<file path="src/rtl/apb_mem_bridge_pkg.sv">
// Shared definitions for the APB-to-synchronous-memory bridge.
//   state_t              : bridge FSM states
//   *_DEFAULT            : default widths (memory address, memory data, APB data)
//   addr_misaligned()    : true when a byte address is not word aligned
package mem_bridge_pkg;

    localparam int MEM_AW_DEFAULT = 8;
    localparam int MEM_DW_DEFAULT = 21;
    localparam int APB_DW_DEFAULT = 32;

    typedef enum logic [1:0] {
        IDLE,
        ISSUE,
        CAPTURE,
        RESP
    } state_t;

    function automatic logic addr_misaligned(input logic [1:0] byte_lsbs);
        return byte_lsbs != 2'b00;
    endfunction

endpackage

</file>
<file path="src/rtl/apb_mem_bridge_if.sv">
// APB completer-side bus bundle.
//   ADDR_W : byte address width (memory word address width + 2)
//   DATA_W : APB data width
//   master : drives psel/penable/pwrite/paddr/pwdata, observes prdata/pready/pslverr
//   slave  : the reverse view, used by the bridge
interface apb_mem_bridge_if #(
    parameter int ADDR_W = 10,
    parameter int DATA_W = 32
);

    logic              psel;
    logic              penable;
    logic              pwrite;
    logic [ADDR_W-1:0] paddr;
    logic [DATA_W-1:0] pwdata;
    logic [DATA_W-1:0] prdata;
    logic              pready;
    logic              pslverr;

    modport master (
        output psel, penable, pwrite, paddr, pwdata,
        input  prdata, pready, pslverr
    );

    modport slave (
        input  psel, penable, pwrite, paddr, pwdata,
        output prdata, pready, pslverr
    );

endinterface

</file>
<file path="src/rtl/apb_mem_bridge.sv">
// APB completer that turns each transfer into a single access on a
// synchronous memory (one-cycle read latency, read has priority over write).
// Ports:
//   clk, rst_n   : clock (rising edge), asynchronous active-low reset
//   apb          : APB slave bundle (psel, penable, pwrite, paddr, pwdata,
//                  prdata, pready, pslverr)
//   mem_ce       : memory chip enable, one cycle per aligned transfer
//   mem_wren     : memory write enable
//   mem_rden     : memory read enable
//   mem_addr     : memory word address (byte address >> 2)
//   mem_wr_data  : memory write data (low MEM_DW bits of pwdata)
//   mem_rd_data  : memory read data, valid the cycle after a read enable
// Latency from setup cycle to pready: write 3, read 4, misaligned 2.
module apb_mem_bridge
    import mem_bridge_pkg::*;
#(
    parameter int MEM_AW = MEM_AW_DEFAULT,
    parameter int MEM_DW = MEM_DW_DEFAULT,
    parameter int APB_DW = APB_DW_DEFAULT
) (
    input  logic              clk,
    input  logic              rst_n,
    apb_mem_bridge_if.slave   apb,
    output logic              mem_ce,
    output logic              mem_wren,
    output logic              mem_rden,
    output logic [MEM_AW-1:0] mem_addr,
    output logic [MEM_DW-1:0] mem_wr_data,
    input  logic [MEM_DW-1:0] mem_rd_data
);

    state_t              state_q, state_d;
    logic                write_q, write_d;
    logic                ce_q, ce_d;
    logic                wren_q, wren_d;
    logic                rden_q, rden_d;
    logic                pready_q, pready_d;
    logic                pslverr_q, pslverr_d;
    logic [APB_DW-1:0]   prdata_q, prdata_d;
    logic [MEM_AW-1:0]   addr_q, addr_d;
    logic [MEM_DW-1:0]   wdata_q, wdata_d;
    logic [APB_DW-1:0]   rd_ext;

    // Upper write-data bits are intentionally dropped by the memory path.
    logic unused_pwdata;
    assign unused_pwdata = ^apb.pwdata;

    always_comb begin
        rd_ext = '0;
        rd_ext[MEM_DW-1:0] = mem_rd_data;
    end

    always_ff @(posedge clk or negedge rst_n) begin
        if (!rst_n) begin
            state_q   <= IDLE;
            write_q   <= 1'b0;
            ce_q      <= 1'b0;
            wren_q    <= 1'b0;
            rden_q    <= 1'b0;
            pready_q  <= 1'b0;
            pslverr_q <= 1'b0;
            prdata_q  <= '0;
            addr_q    <= '0;
            wdata_q   <= '0;
        end else begin
            state_q   <= state_d;
            write_q   <= write_d;
            ce_q      <= ce_d;
            wren_q    <= wren_d;
            rden_q    <= rden_d;
            pready_q  <= pready_d;
            pslverr_q <= pslverr_d;
            prdata_q  <= prdata_d;
            addr_q    <= addr_d;
            wdata_q   <= wdata_d;
        end
    end

    // Outputs are registered, so each branch sets the values the outputs
    // must take in the *next* state.
    always_comb begin
        state_d   = state_q;
        write_d   = write_q;
        ce_d      = 1'b0;
        wren_d    = 1'b0;
        rden_d    = 1'b0;
        pready_d  = 1'b0;
        pslverr_d = 1'b0;
        prdata_d  = prdata_q;
        addr_d    = addr_q;
        wdata_d   = wdata_q;

        unique case (state_q)
            IDLE: begin
                if (apb.psel && !apb.penable) begin
                    write_d = apb.pwrite;
                    if (addr_misaligned(apb.paddr[1:0])) begin
                        state_d   = RESP;
                        pready_d  = 1'b1;
                        pslverr_d = 1'b1;
                        prdata_d  = '0;
                    end else begin
                        state_d = ISSUE;
                        ce_d    = 1'b1;
                        wren_d  = apb.pwrite;
                        rden_d  = !apb.pwrite;
                        addr_d  = apb.paddr[MEM_AW+1:2];
                        wdata_d = apb.pwdata[MEM_DW-1:0];
                    end
                end
            end
            ISSUE: begin
                if (write_q) begin
                    state_d  = RESP;
                    pready_d = 1'b1;
                end else begin
                    state_d = CAPTURE;
                end
            end
            CAPTURE: begin
                prdata_d = rd_ext;
                state_d  = RESP;
                pready_d = 1'b1;
            end
            RESP: begin
                state_d = IDLE;
            end
            default: begin
                state_d = IDLE;
            end
        endcase
    end

    assign mem_ce      = ce_q;
    assign mem_wren    = wren_q;
    assign mem_rden    = rden_q;
    assign mem_addr    = addr_q;
    assign mem_wr_data = wdata_q;
    assign apb.prdata  = prdata_q;
    assign apb.pready  = pready_q;
    assign apb.pslverr = pslverr_q;

endmodule

</file>
<file path="src/flat_wrapper.sv">
// flat-port wrapper written by rule: the top's interface ports become plain ports
module apb_mem_bridge_flat import mem_bridge_pkg::*;
#(
    parameter int MEM_AW = MEM_AW_DEFAULT,
    parameter int MEM_DW = MEM_DW_DEFAULT,
    parameter int APB_DW = APB_DW_DEFAULT
)
  (clk, rst_n, mem_ce, mem_wren, mem_rden, mem_addr, mem_wr_data, mem_rd_data, apb_psel, apb_penable, apb_pwrite, apb_paddr, apb_pwdata, apb_prdata, apb_pready, apb_pslverr);
  apb_mem_bridge_if #(.ADDR_W((8)+2), .DATA_W((32))) apb_i ();
  input  logic clk;
  input  logic rst_n;
  output logic mem_ce;
  output logic mem_wren;
  output logic mem_rden;
  output logic [MEM_AW-1:0] mem_addr;
  output logic [MEM_DW-1:0] mem_wr_data;
  input  logic [MEM_DW-1:0] mem_rd_data;
  input wire logic [$bits(apb_i.psel)-1:0] apb_psel;
  input wire logic [$bits(apb_i.penable)-1:0] apb_penable;
  input wire logic [$bits(apb_i.pwrite)-1:0] apb_pwrite;
  input wire logic [$bits(apb_i.paddr)-1:0] apb_paddr;
  input wire logic [$bits(apb_i.pwdata)-1:0] apb_pwdata;
  output wire logic [$bits(apb_i.prdata)-1:0] apb_prdata;
  output wire logic [$bits(apb_i.pready)-1:0] apb_pready;
  output wire logic [$bits(apb_i.pslverr)-1:0] apb_pslverr;
  assign apb_i.psel = apb_psel;
  assign apb_i.penable = apb_penable;
  assign apb_i.pwrite = apb_pwrite;
  assign apb_i.paddr = apb_paddr;
  assign apb_i.pwdata = apb_pwdata;
  assign apb_prdata = apb_i.prdata;
  assign apb_pready = apb_i.pready;
  assign apb_pslverr = apb_i.pslverr;
  apb_mem_bridge #(.MEM_AW(MEM_AW), .MEM_DW(MEM_DW), .APB_DW(APB_DW)) u_core (.clk(clk), .rst_n(rst_n), .apb(apb_i), .mem_ce(mem_ce), .mem_wren(mem_wren), .mem_rden(mem_rden), .mem_addr(mem_addr), .mem_wr_data(mem_wr_data), .mem_rd_data(mem_rd_data));
endmodule
</file>
<file path="config.mk">
export PLATFORM = asap7
export DESIGN_NAME = apb_mem_bridge_flat
export DESIGN_NICKNAME = d
export VERILOG_FILES = /design/src/rtl/apb_mem_bridge_pkg.sv /design/src/rtl/apb_mem_bridge_if.sv /design/src/rtl/apb_mem_bridge.sv /design/src/flat_wrapper.sv
export SDC_FILE = /design/constraint.sdc
export NUM_CORES = 1
export LEC_CHECK = 0
export BUFFER_PORTS_ARGS = -buffer_cell BUFx2_ASAP7_75t_R
export CAP_MARGIN = 5
export CORE_ASPECT_RATIO = 1.1
export CORE_MARGIN = 2
export CORE_UTILIZATION = 40
export CORNER = BC
export DETAILED_ROUTE_END_ITERATION = 16
export MAX_ROUTING_LAYER = M5
export PLACE_DENSITY_LB_ADDON = 0.12
export SETUP_SLACK_MARGIN = 50.0
export SLEW_MARGIN = 20
export SYNTH_ARGS = -nofsm -noshare
export SYNTH_HDL_FRONTEND = slang
export SYNTH_SLANG_ARGS = --single-unit
</file>
<file path="constraint.sdc">
# times in ps, capacitances in fF
create_clock -name clk -period 201 [get_ports clk]
set_clock_uncertainty 10 [all_clocks]
set_input_delay 20.1 -clock clk [delete_from_list [all_inputs] [get_ports clk]]
set_output_delay 20.1 -clock clk [all_outputs]
set_load 5 [all_outputs]
</file>
==> results.txt, run 1 <==
----------------------------------------------------
[Drt]
  Final wirelength ... approximately 1.2 mm
  Total M3 wirelength after detailed routing ... about 560 um
  Overall via count from detail_route ... 3655
  M2 Wirelength ... 438 um
  DRC violations left ... 0
  Number of routed nets with antenna violations ... 0
  M4 wirelength from detailed routing ... ~140 um
  Detailed-route vias per instance ... about 5.8
  First-iteration detailed-routing DRC count ... 80
  Routed WL per cell ... about 1.9 um
  First-pass iteration count of the detailed router ... 4

[Floorplanning]
  I/O pin count ... 134
  Core box area ... approximately 110 sq um
  Horizontal extent of the die ... around 14 um
  Height of the die ... 15.1 um
  Std cell rows ... 40
  Die area ... about 210 sq um
  Initial Utilization ... roughly two fifths

[Synthesis]
  Synthesized flop and latch total ... slightly below 60
  Post-synth top flop ... DFFASRHQNx1_ASAP7_75t_R
  Register area share after synthesis ... between 40 and 50%
  Share of synthesized flip-flops with an asynchronous set or reset ... 100%
  Proportion of netlist area held by the largest area contributor ... just under 50%
  Post-Syn Area ... 44.5 sq um
  Cell accounting for the most synthesized area ... DFFASRHQNx1_ASAP7_75t_R
  Synth top cells by count ... INVx1_ASAP7_75t_R (59), DFFASRHQNx1_ASAP7_75t_R (58), OA21x2_ASAP7_75t_R (32), OR5x1_ASAP7_75t_R (29), BUFx2_ASAP7_75t_R (24)
  Count of synthesis-stage warnings from yosys ... 1
  Cells taking the most area after synthesis ... DFFASRHQNx1_ASAP7_75t_R (49%), AO31x2_ASAP7_75t_R (11%), OR5x1_ASAP7_75t_R (7.6%)
  Average instance area after synthesis ... 0.151 sq um
  Cells after Synth ... 294
  Number of distinct library cells after synthesis ... 22
  Most used standard cell by instance count after synthesis ... INVx1_ASAP7_75t_R

[Power]
  Power density over the cells ... between 40000 and 50000 nW/um^2
  Leak Pwr ... around 30 nW
  Largest vdd supply drop ... between 15000 and 20000 uV

[Critical path]
  Endpoint of the worst-slack reg-to-reg timing path ... u_core.mem_wr_data[11]
  WS Path Type ... flip-flop to flip-flop
  Startpoint class of the critical path ... flip-flop
  Number of cell instances on the worst register-to-register path ... 4
  Type of element capturing the critical path ... flip-flop
  Critical R2R Launch ... u_core.state_q[1]
  Max stage delay on crit path ... roughly 44 ps
  FF-to-FF setup slack ... between 40 and 50 ps
  CP Cell Sequence ... BUFx3 -> AND5x2 -> BUFx6f -> OA21x2
  WP data arrival ... about 180 ps
  CP top delay family ... flip-flops
  Critical Path Source ... u_core.state_q[1]
  Worst path required time ... about 220 ps
  Number of gates on the worst path with buffers counted ... 4
  CP max stage cell ... DFFASRHQNx1_ASAP7_75t_R
  Critical-path maximum fanout ... 11
  Buffers plus inverters on the worst setup path ... 2

[Placement]
  Post-DP Area ... 56.1 sq um
  Port Buffers ... approximately 110
  HPWL after detailed placement ... 817 um
  GPL Wtd Cong ... ~0.58
  Worst slack at placement ... about 25 ps

[Clocking]
  Clock latency on the worst-skew pair ... around 45 ps
  Clock H-tree levels ... 3
  Clock slew at the register clock pins of the worst setup and hold paths ... about 15 ps
  CTS sink cnt ... between 50 and 60
  Cell chosen for the clock root ... BUFx4_ASAP7_75t_R
  Max clock buf depth ... 2
  Number of CTS-inserted buffers ... 9
  Clock tree from TritonCTS ... done

[STA]
  Hold violation count in the final report ... 0
  Final setup viols ... 0
  Min cycle time layout ... about 160 ps
  Final Hold Slack ... 1.72 ps
  Fraction of the cycle the final worst path needs ... approximately four fifths
  Unrepaired setup endpoints after global routing ... true
  Measured slew at the worst slew-check pin ... 74.0 ps
  Max-slew violation count ... 0
  Top achievable clock speed ... roughly 6300 MHz
  Worst max-slew margin expressed relative to the limit ... a little under 80%
  Post-route setup slack ... 41.2 ps
  Setup TNS after final layout ... 0 ps

[Status]
  Run status ... finished, final reports clean

[Global routing]
  Number of global-route vias before repair ... about 3.5k
  Total global-route track usage ... under 10%
  Global-route wire length before repair ... ~1.8 mm
  Pin count of the biggest net entering global routing ... 32
  Final global-route overflow total ... 0

[Worst hold path]
  Startpoint of the worst hold path ... apb_pwdata[13]
  Worst Hold Endpoint ... u_core.mem_wr_data[13]
  Count of cells along the worst hold path ... 3
  Worst Hold Class ... input pin to flip-flop

[Finish]
  Final core area utilization ... around 60%
  Share of final-layout standard cells stronger than drive strength 1 ... between 50% and 60%
  Final cell area excluding filler cells ... approximately 66 sq um
  Ant. Diodes ... 0
  P&R area growth vs syn ... 49.2%
  Net count of the finished layout ... slightly above 600

[Job]
  Max-Cap Viols ... 0

----------------------------------------------------
## worst reg2reg max path, stage delays in order (launching register included)
cell and delay [ps]:
DFFASRHQNx1_ASAP7_75t_R 44, BUFx3_ASAP7_75t_R 18, AND5x2_ASAP7_75t_R 36, BUFx6f_ASAP7_75t_R 20, OA21x2_ASAP7_75t_R 18
## layout make-up
class / count / area (sq um)
Inverter: 60 / 2.64
Multi-Input combinational cell: 139 / 16.9
Timing Repair Buffer: 208 / 17.5
Tie cell: 69 / 3.02
Fill cell: 630 / 41.5
Sequential cell: 58 / 22.0
Clock buffer: 15 / 2.04
Tap cell: 80 / 2.33
## per-layer routing
metal / global-route usage (%) / share of wire (%)
M2: 13.7 / 36
M3: 12.5 / 47
M4: 3.92 / 11
M5: 3.26 / 5.8
M6: - / 0
M7: - / 0
## how the worst max path moves through the flow
stage	to	slack, ps
after floorplan	u_core.mem_wr_data[11]	44
after global placement	u_core.mem_wr_data[2]	24
after detailed placement	u_core.mem_wr_data[4]	25
after CTS	u_core.mem_wr_data[11]	41
after global routing	u_core.mem_wr_data[11]	37
final	u_core.mem_wr_data[11]	41
## flip-flops by register name (all words and copies together) (netlist names)
signal,flops
u_core.apb.prdata,21
u_core.mem_wr_data,21
u_core.mem_addr,8
u_core.state_q,2
u_core.apb.pready,1
u_core.apb.pslverr,1
u_core.mem_ce,1
u_core.mem_rden,1
u_core.mem_wren,1
u_core.write_q,1
## through the flow
| stage | std cells | total power [mW] |
|---|---|---|
| final | 629 | 3.11 |
| after global routing | 629 | 3.22 |
| after CTS | 606 | 3.04 |
| after detailed placement | 527 | 2.35 |
| after global placement | 527 | 2.34 |
| after floorplan | 361 | 2.03 |
## cells by family (layout without fill, tap and decap cells)
family,Yosys count,count (layout),share of synthesized area [%]
DFF,58,58,49.4
buffers and inverters,95,283,12.4
AOI/OAI and AO/OA,77,77,23.4
and+or+nand+nor,62,62,14.6
other,2,69,0.197
## cells in the final DEF, fill, tap and decap left out
| master | Yosys | layout |
|---|---|---|
| BUFx2_ASAP7_75t_R | 24 | 118 |
| BUFx3_ASAP7_75t_R | 7 | 80 |
| INVx1_ASAP7_75t_R | 59 | 59 |
| DFFASRHQNx1_ASAP7_75t_R | 58 | 58 |
| TIEHIx1_ASAP7_75t_R | 1 | 58 |
| OA21x2_ASAP7_75t_R | 32 | 32 |
| OR5x1_ASAP7_75t_R | 29 | 29 |
| AO21x1_ASAP7_75t_R | 23 | 23 |
| NOR2x1_ASAP7_75t_R | 22 | 22 |
| AO31x2_ASAP7_75t_R | 21 | 21 |
| TIELOx1_ASAP7_75t_R | 1 | 11 |
| BUFx4_ASAP7_75t_R | 0 | 9 |
| BUFx6f_ASAP7_75t_R | 2 | 8 |
| AND2x2_ASAP7_75t_R | 4 | 4 |
| BUFx12_ASAP7_75t_R | 0 | 3 |
| OR2x2_ASAP7_75t_R | 2 | 2 |
| BUFx8_ASAP7_75t_R | 0 | 2 |
| INVx2_ASAP7_75t_R | 1 | 1 |
| AND4x1_ASAP7_75t_R | 1 | 1 |
| AND5x2_ASAP7_75t_R | 1 | 1 |
| NAND2x1_ASAP7_75t_R | 1 | 1 |
| AND3x1_ASAP7_75t_R | 1 | 1 |
| OA31x2_ASAP7_75t_R | 1 | 1 |
| OR4x1_ASAP7_75t_R | 1 | 1 |
| BUFx10_ASAP7_75t_R | 0 | 1 |
| BUFx12f_ASAP7_75t_R | 0 | 1 |
| BUFx16f_ASAP7_75t_R | 0 | 1 |
## power breakdown
group	internal [mW]	switching, mW	leakage [nW]	total (mW)
Sequential	0.739	0.0894	6.70	0.828
Combinational	0.900	0.971	22.3	1.87
Clock	0.257	0.154	1.72	0.411
Total	1.90	1.21	30.7	3.11
## repair_timing
action	in CTS	in global routing
hold endpoints to repair	50	14
pin swaps	1	0
setup buffers	28	9
resized for setup	39	20
setup endpoints to repair	78	95
gates cloned	4	0
hold buffers	32	14
(Power assumes the default switching activity.)
==> inputs of run 2 (changes only) <==
==> constraint.sdc (replaced) <==
# times in ps, capacitances in fF
create_clock -name clk -period 140 [get_ports clk]
set_clock_uncertainty 10 [all_clocks]
set_input_delay 14 -clock clk [delete_from_list [all_inputs] [get_ports clk]]
set_output_delay 14 -clock clk [all_outputs]
set_load 5 [all_outputs]
==> run 2 against run 1 <==
Worst setup slack worse by 60 ps. Critical path depth did not move. Highest routed layer unchanged. Wire length is 5.1% higher. The run now ends with setup timing unresolved. Sequential power rose by 44%. Design area grew 8.0%. Register-to-register slack worse by 60 ps. Flip-flop and latch count stayed put. Count of clock-buffer cells in the layout is 1 lower. First-iteration DRC count shrank 3.8%. Sequential share of layout area down 2.5 points.
==> results.txt, run 2 (synthesized netlist as in run 1, its figures left out) <==
----------------------------------------------------
[Clocking]
  Clock tree from TritonCTS ... done
  Clock slew at the register clock pins of the worst setup and hold paths ... around 15 ps
  Cell chosen for the clock root ... BUFx4_ASAP7_75t_R
  CTS sink cnt ... 58
  Clock latency on the worst-skew pair ... between 40 and 50 ps
  Number of CTS-inserted buffers ... 9
  Clock H-tree levels ... 3
  Max clock buf depth ... 2

[Finish]
  Commonest non-fill, non-tap cell in the layout ... BUFx2_ASAP7_75t_R
  Ant. Diodes ... 0
  Final core area utilization ... between 60% and 70%
  Net count of the finished layout ... ~670
  # fillers ... 611
  Share of final-layout standard cells stronger than drive strength 1 ... 57.1%
  Final cell area excluding filler cells ... between 70 and 80 sq um
  P&R area growth vs syn ... 61.2%
  Highest-count cells in the layout ignoring fill and taps ... BUFx2_ASAP7_75t_R (137), BUFx3_ASAP7_75t_R (114), INVx1_ASAP7_75t_R (58), DFFASRHQNx1_ASAP7_75t_R (58), TIEHIx1_ASAP7_75t_R (58)

[Critical path]
  Worst path required time ... 162 ps
  Startpoint class of the critical path ... flip-flop
  Number of cell instances on the worst register-to-register path ... 4
  FF-to-FF setup slack ... -19 ps
  Critical-path maximum fanout ... 8
  WP data arrival ... 180 ps
  CP max stage cell ... DFFASRHQNx1_ASAP7_75t_R
  Type of element capturing the critical path ... flip-flop
  CP Cell Sequence ... BUFx3 -> AND5x2 -> BUFx6f -> OA21x2
  WS Path Type ... flip-flop to flip-flop
  Max stage delay on crit path ... about 47 ps

[Power]
  Power density over the cells ... about 65000 nW/um^2
  Leak Pwr ... 35.0 nW
  Largest vdd supply drop ... approximately 26000 uV

[Floorplanning]
  Initial Utilization ... 41.2%
  Die area ... between 200 and 250 sq um
  I/O pin count ... 134
  Core box area ... 108 sq um
  Horizontal extent of the die ... between 10 and 15 um
  Height of the die ... about 15 um
  Std cell rows ... 40

[STA]
  Top achievable clock speed ... between 6000 and 7000 MHz
  Worst max-slew margin expressed relative to the limit ... 83.6%
  Min cycle time layout ... between 150 and 200 ps
  Unrepaired setup endpoints after global routing ... true
  Max-slew violation count ... 0
  Post-route setup slack ... -18.6 ps
  Setup TNS after final layout ... -904 ps
  Final setup viols ... between 70 and 80
  Measured slew at the worst slew-check pin ... roughly 52 ps
  Fraction of the cycle the final worst path needs ... 113%
  Hold violation count in the final report ... 0

[Placement]
  HPWL after detailed placement ... 867 um
  Worst slack at placement ... -16.3 ps
  GPL Wtd Cong ... roughly 0.58
  Port Buffers ... 111
  Post-DP Area ... approximately 58 sq um

[Drt]
  Final wirelength ... roughly 1.3 mm
  First-pass iteration count of the detailed router ... 4
  Detailed-route vias per instance ... ~5.7
  DRC violations left ... 0
  Number of routed nets with antenna violations ... 0
  Routed WL per cell ... between 1.5 and 2 um
  Overall via count from detail_route ... 3973
  First-iteration detailed-routing DRC count ... between 70 and 80

[Global routing]
  Total global-route track usage ... roughly 9%
  Pin count of the biggest net entering global routing ... 29
  Global-route wire length before repair ... 1.90 mm
  Number of global-route vias before repair ... approximately 3.8k
  Final global-route overflow total ... 0

[Job]
  Max-Cap Viols ... 0

[Worst hold path]
  Count of cells along the worst hold path ... 4
  Worst Hold Class ... input pin to flip-flop

[Status]
  Run status ... finished with violations
  Violated checks ... setup timing

----------------------------------------------------
-- run 2: cell types whose count changed in the layout (fill, tap and decap cells not counted), sizes merged --
cell and delta:
INV +2, BUF +60
-- run 2: critical path: cells and delay by family, from the launching register on --
family / cells / cell delay [ps]
simple gates: 1 / 33
buf+inv: 2 / 37
flops: 1 / 47
compound gates: 1 / 16
-- run 2: worst paths after layout --
check	startpoint	endpoint
max in group asynchronous	rst_n	u_core.mem_ce
worst max-delay path	u_core.state_q[0]	u_core.mem_wr_data[15]
min in group asynchronous	rst_n	u_core.apb.prdata[4]
worst min register to register	u_core.write_q	u_core.write_q
worst max register to register	u_core.state_q[0]	u_core.mem_wr_data[15]
worst min-delay path	apb_psel	u_core.apb.prdata[8]
-- run 2: final cells by class --
cell class | count | area (sq um) | area share (%)
Multi-Input combinational cell | 139 | 17.1 | 23.8
Sequential cell | 58 | 22.0 | 30.7
Timing Repair Buffer | 269 | 22.6 | 31.5
Tie cell | 69 | 3.02 | 4.21
Tap cell | 80 | 2.33 | 3.25
Inverter | 60 | 2.65 | 3.70
Clock buffer | 14 | 1.87 | 2.60
Clock inverter | 2 | 0.175 | 0.244
-- run 2: repair_timing --
action,CTS,global route
endpoints found under the hold margin,115,0
gates cloned,3,2
endpoints found under the setup margin,113,113
pin swaps,10,11
hold buffers,80,0
resized for setup,64,9
setup buffers,28,18
-- run 2: power breakdown --
part           internal, mW  switching [mW]
Clock                 0.346           0.236
Sequential             1.06           0.129
Combinational          1.45            1.45
-- run 2: routing by layer --
layer / wire (um) / track usage (%) / up-vias
M5: 92 / 3.77 / 0
M2: 438 / 14.0 / 2094
M7: 0 / - / -
M1: - / - / 1537
M6: 0 / - / 0
M4: 153 / 3.75 / 72
M3: 584 / 13.3 / 270
-- run 2: metrics by stage --
| step | instances | hold slack (ps) | power, mW |
|---|---|---|---|
| floorplan | 361 | -12.9 | 2.94 |
| global route | 691 | 4.48 | 4.82 |
| finish | 691 | 5.81 | 4.68 |
| detailed placement | 544 | 7.94 | 3.50 |
| CTS | 671 | 1.44 | 4.51 |
| global placement | 544 | 7.80 | 3.48 |
==> inputs of run 3 (changes only) <==
--- a/config.mk
+++ b/config.mk
@@ -5,6 +5,7 @@
 export SDC_FILE = /design/constraint.sdc
 export NUM_CORES = 1
 export LEC_CHECK = 0
+export ABC_AREA = 1
 export BUFFER_PORTS_ARGS = -buffer_cell BUFx2_ASAP7_75t_R
 export CAP_MARGIN = 5
 export CORE_ASPECT_RATIO = 1.1
==> run 3 against run 2 <==
The run still ends with setup timing unresolved. Critical path depth increased by 2. Fmax decreased by 2.5%. Combinational power decreased by 8.6%. Count of clock-buffer cells in the layout increased by 1. Clock power decreased by 21%. Area after synthesis decreased by 2.6%. Highest routed layer unchanged. Register-to-register slack got worse by 4 ps. Final cell count increased by 21%. Non-clock buffer count increased by 113. Via count increased by 9.4%. Wire length increased by 6.2%.
==> results.txt, run 3 <==
----------------------------------------------------
[Status]
  Run status ... finished with violations
  Violated checks ... setup timing

[Drt]
  Final wirelength ... around 1.3 mm
  M2 Wirelength ... 426 um
  M4 wirelength from detailed routing ... 152 um
  Routed WL per cell ... between 1.5 and 2 um
  First-iteration detailed-routing DRC count ... 75
  Overall via count from detail_route ... between 4k and 5k
  Total M3 wirelength after detailed routing ... 687 um
  First-pass iteration count of the detailed router ... 4
  Detailed-route vias per instance ... roughly 5.2
  DRC violations left ... 0
  Number of routed nets with antenna violations ... 0

[Synthesis]
  Register area share after synthesis ... slightly above 50%
  Average instance area after synthesis ... roughly 0.13 sq um
  Synthesized flop and latch total ... 58
  Number of distinct library cells after synthesis ... 16
  Cells after Synth ... 321
  Cells taking the most area after synthesis ... DFFASRHQNx1_ASAP7_75t_R (51%), OAI21x1_ASAP7_75t_R (22%), NAND2x1_ASAP7_75t_R (9.9%)
  Count of synthesis-stage warnings from yosys ... 1
  Share of synthesized flip-flops with an asynchronous set or reset ... between 90% and 100%
  Synth top cells by count ... INVx1_ASAP7_75t_R (91), OAI21x1_ASAP7_75t_R (81), DFFASRHQNx1_ASAP7_75t_R (58), NAND2x1_ASAP7_75t_R (49), BUFx2_ASAP7_75t_R (19)
  Post-synth top flop ... DFFASRHQNx1_ASAP7_75t_R
  Cell accounting for the most synthesized area ... DFFASRHQNx1_ASAP7_75t_R
  Proportion of netlist area held by the largest area contributor ... around 50%
  Post-Syn Area ... between 40 and 50 sq um
  Most used standard cell by instance count after synthesis ... INVx1_ASAP7_75t_R

[Finish]
  Net count of the finished layout ... around 800
  # fillers ... approximately 470
  Ant. Diodes ... 0
  Highest-count cells in the layout ignoring fill and taps ... BUFx2_ASAP7_75t_R (238), BUFx3_ASAP7_75t_R (124), OAI21x1_ASAP7_75t_R (81)
  Multi-input logic area ... between 15 and 20 sq um
  Commonest non-fill, non-tap cell in the layout ... BUFx2_ASAP7_75t_R
  P&R area growth vs syn ... 86.1%
  Total area of sequential cells ... 22.0 sq um
  Final cell area excluding filler cells ... between 80 and 90 sq um
  Share of final-layout standard cells stronger than drive strength 1 ... between 50% and 60%

[Critical path]
  CP top delay family ... flip-flops
  Max stage delay on crit path ... between 50 and 60 ps
  CP Cell Sequence ... BUFx3 -> OAI21x1 -> NAND2x1 -> BUFx6f -> OAI21x1 -> NAND2x1
  CP max stage cell ... DFFASRHQNx1_ASAP7_75t_R
  Type of element capturing the critical path ... flip-flop
  Critical-path maximum fanout ... 8
  Buffers plus inverters on the worst setup path ... 2
  Startpoint class of the critical path ... flip-flop
  WS Path Type ... flip-flop to flip-flop
  WP data arrival ... around 180 ps
  Worst path required time ... 161 ps

[Placement]
  Worst slack at placement ... -18.3 ps
  Post-DP Area ... approximately 57 sq um
  Port Buffers ... 111
  HPWL after detailed placement ... approximately 800 um
  GPL Wtd Cong ... 0.574

[Floorplanning]
  Std cell rows ... 39
  Die area ... 208 sq um
  Height of the die ... 14.9 um
  Horizontal extent of the die ... 13.9 um
  Core box area ... between 100 and 150 sq um
  I/O pin count ... around 130
  Initial Utilization ... between 40% and 50%

[STA]
  Worst max-slew margin expressed relative to the limit ... 84.6%
  Hold violation count in the final report ... 0
  Final setup viols ... 70
  Max-slew violation count ... 0
  Unrepaired setup endpoints after global routing ... true
  Measured slew at the worst slew-check pin ... slightly below 50 ps
  Final Hold Slack ... roughly 2.2 ps
  Setup TNS after final layout ... -1058 ps
  Post-route setup slack ... -22.6 ps
  Min cycle time layout ... around 160 ps
  Fraction of the cycle the final worst path needs ... 116%
  Top achievable clock speed ... just over 6000 MHz

[Global routing]
  Total global-route track usage ... 9.38%
  Pin count of the biggest net entering global routing ... 28
  Global-route wire length before repair ... between 1.5 and 2 mm
  Final global-route overflow total ... 0
  Number of global-route vias before repair ... approximately 4.0k

[Power]
  Switching power total ... approximately 1.7 mW
  Largest vdd supply drop ... ~21000 uV
  Int Pwr ... around 2.4 mW
  Leak Pwr ... around 43 nW
  Portion of total power attributed to combinational logic ... roughly 64%
  Switching part of the total power ... about two fifths
  Proportion of power drawn by flip-flops and latches ... between 20% and 30%
  Overall power consumption ... 4.13 mW
  Power density over the cells ... 51200 nW/um^2
  Part of the power in the clock network ... between 10% and 20%

[Clocking]
  CTS sink cnt ... 58
  Number of CTS-inserted buffers ... 9
  Cell chosen for the clock root ... BUFx2_ASAP7_75t_R
  Clock tree from TritonCTS ... done
  Clock H-tree levels ... 3
  Clock latency on the worst-skew pair ... approximately 44 ps
  Clock slew at the register clock pins of the worst setup and hold paths ... around 22 ps
  Max clock buf depth ... 2

[Worst hold path]
  Worst Hold Class ... input pin to flip-flop

[Job]
  Max-Cap Viols ... 0

----------------------------------------------------
[run 3: cell count changes after synthesis, moves of 4 or more]
cell / previous run / this run
OAI21x1_ASAP7_75t_R: 0 / 81
NAND2x1_ASAP7_75t_R: 1 / 49
INVx1_ASAP7_75t_R: 59 / 91
OA21x2_ASAP7_75t_R: 32 / 0
OR5x1_ASAP7_75t_R: 29 / 0
AO21x1_ASAP7_75t_R: 23 / 1
AO31x2_ASAP7_75t_R: 21 / 0
NOR2x1_ASAP7_75t_R: 22 / 5
BUFx2_ASAP7_75t_R: 24 / 19
AND2x2_ASAP7_75t_R: 4 / 0
[run 3: layer usage]
metal / part of all wire [%] / up-vias / track usage [%]
M2: 32 / 2247 / 13.7
M1: - / 1729 / -
M6: 0 / 0 / -
M4: 11 / 81 / 3.84
M3: 51 / 289 / 14.4
M7: 0 / - / -
M5: 5.9 / 0 / 3.42
[run 3: through the flow]
stage | std cells | util [%]
floorplan | 388 | -
global placement | 574 | 55.2
detailed placement | 574 | 55.2
CTS | 776 | 72.8
global route | 838 | 77.9
finish | 838 | 77.9
[run 3: what timing repair did]
| item | CTS | global route |
|---|---|---|
| cloned | 3 | 3 |
| setup endpoints to repair | 113 | 113 |
| hold buffers | 131 | 40 |
| resized for setup | 112 | 16 |
| pin swaps | 3 | 33 |
| endpoints found under the hold margin | 112 | 36 |
| setup buffers | 52 | 19 |
[run 3: cell families (layout without fill, tap and decap cells)]
family | count (synthesis) | count (layout) | share of synthesized area, %
AO/OA/AOI/OAI | 82 | 82 | 22.0
buffers and inverters | 118 | 490 | 14.2
flip-flops | 58 | 58 | 50.7
other | 2 | 69 | 0.202
AND/OR/NAND/NOR | 61 | 61 | 12.9
[run 3: worst min-delay path, cell delays in order]
cell,delay [ps]
BUFx2_ASAP7_75t_R,10
BUFx2_ASAP7_75t_R,12
BUFx2_ASAP7_75t_R,12
INVx1_ASAP7_75t_R,5
BUFx2_ASAP7_75t_R,12
OAI21x1_ASAP7_75t_R,6
[run 3: power groups by stage]
| stage | registers [mW] | logic [mW] | clock network [mW] |
|---|---|---|---|
| finish | 1.02 | 2.65 | 0.460 |
| global route | 1.04 | 2.76 | 0.484 |
| CTS | 1.02 | 2.43 | 0.465 |
| detailed placement | 1.03 | 1.79 | 0 |
| global placement | 1.02 | 1.77 | 0 |
| floorplan | 1.03 | 1.34 | 0 |
[run 3: final cells by class]
type                       instances  share of cell area, %
inverter                          92                   5.30
tap                               78                   2.82
multi-input combinational        143                   19.3
clock inverter                     1                 0.0904
clock buffer                      15                   1.86
sequential                        58                   27.3
tie                               69                   3.74
timing repair buffer             382                   39.7
[run 3: path summary, 6_finish.rpt]
check / start / to / slack [ps] / depth (start not counted)
worst max-delay path: u_core.state_q[1] / u_core.apb.prdata[8] / -23 / 6
worst min-delay path: apb_pwdata[12] / u_core.mem_wr_data[12] / 2 / 6
worst max register to register: u_core.state_q[1] / u_core.apb.prdata[8] / -23 / 6
worst min register to register: u_core.write_q / u_core.write_q / 28 / 1
max in group asynchronous: rst_n / u_core.mem_addr[0] / 67 / 6
min in group asynchronous: rst_n / u_core.apb.prdata[19] / 4 / 5
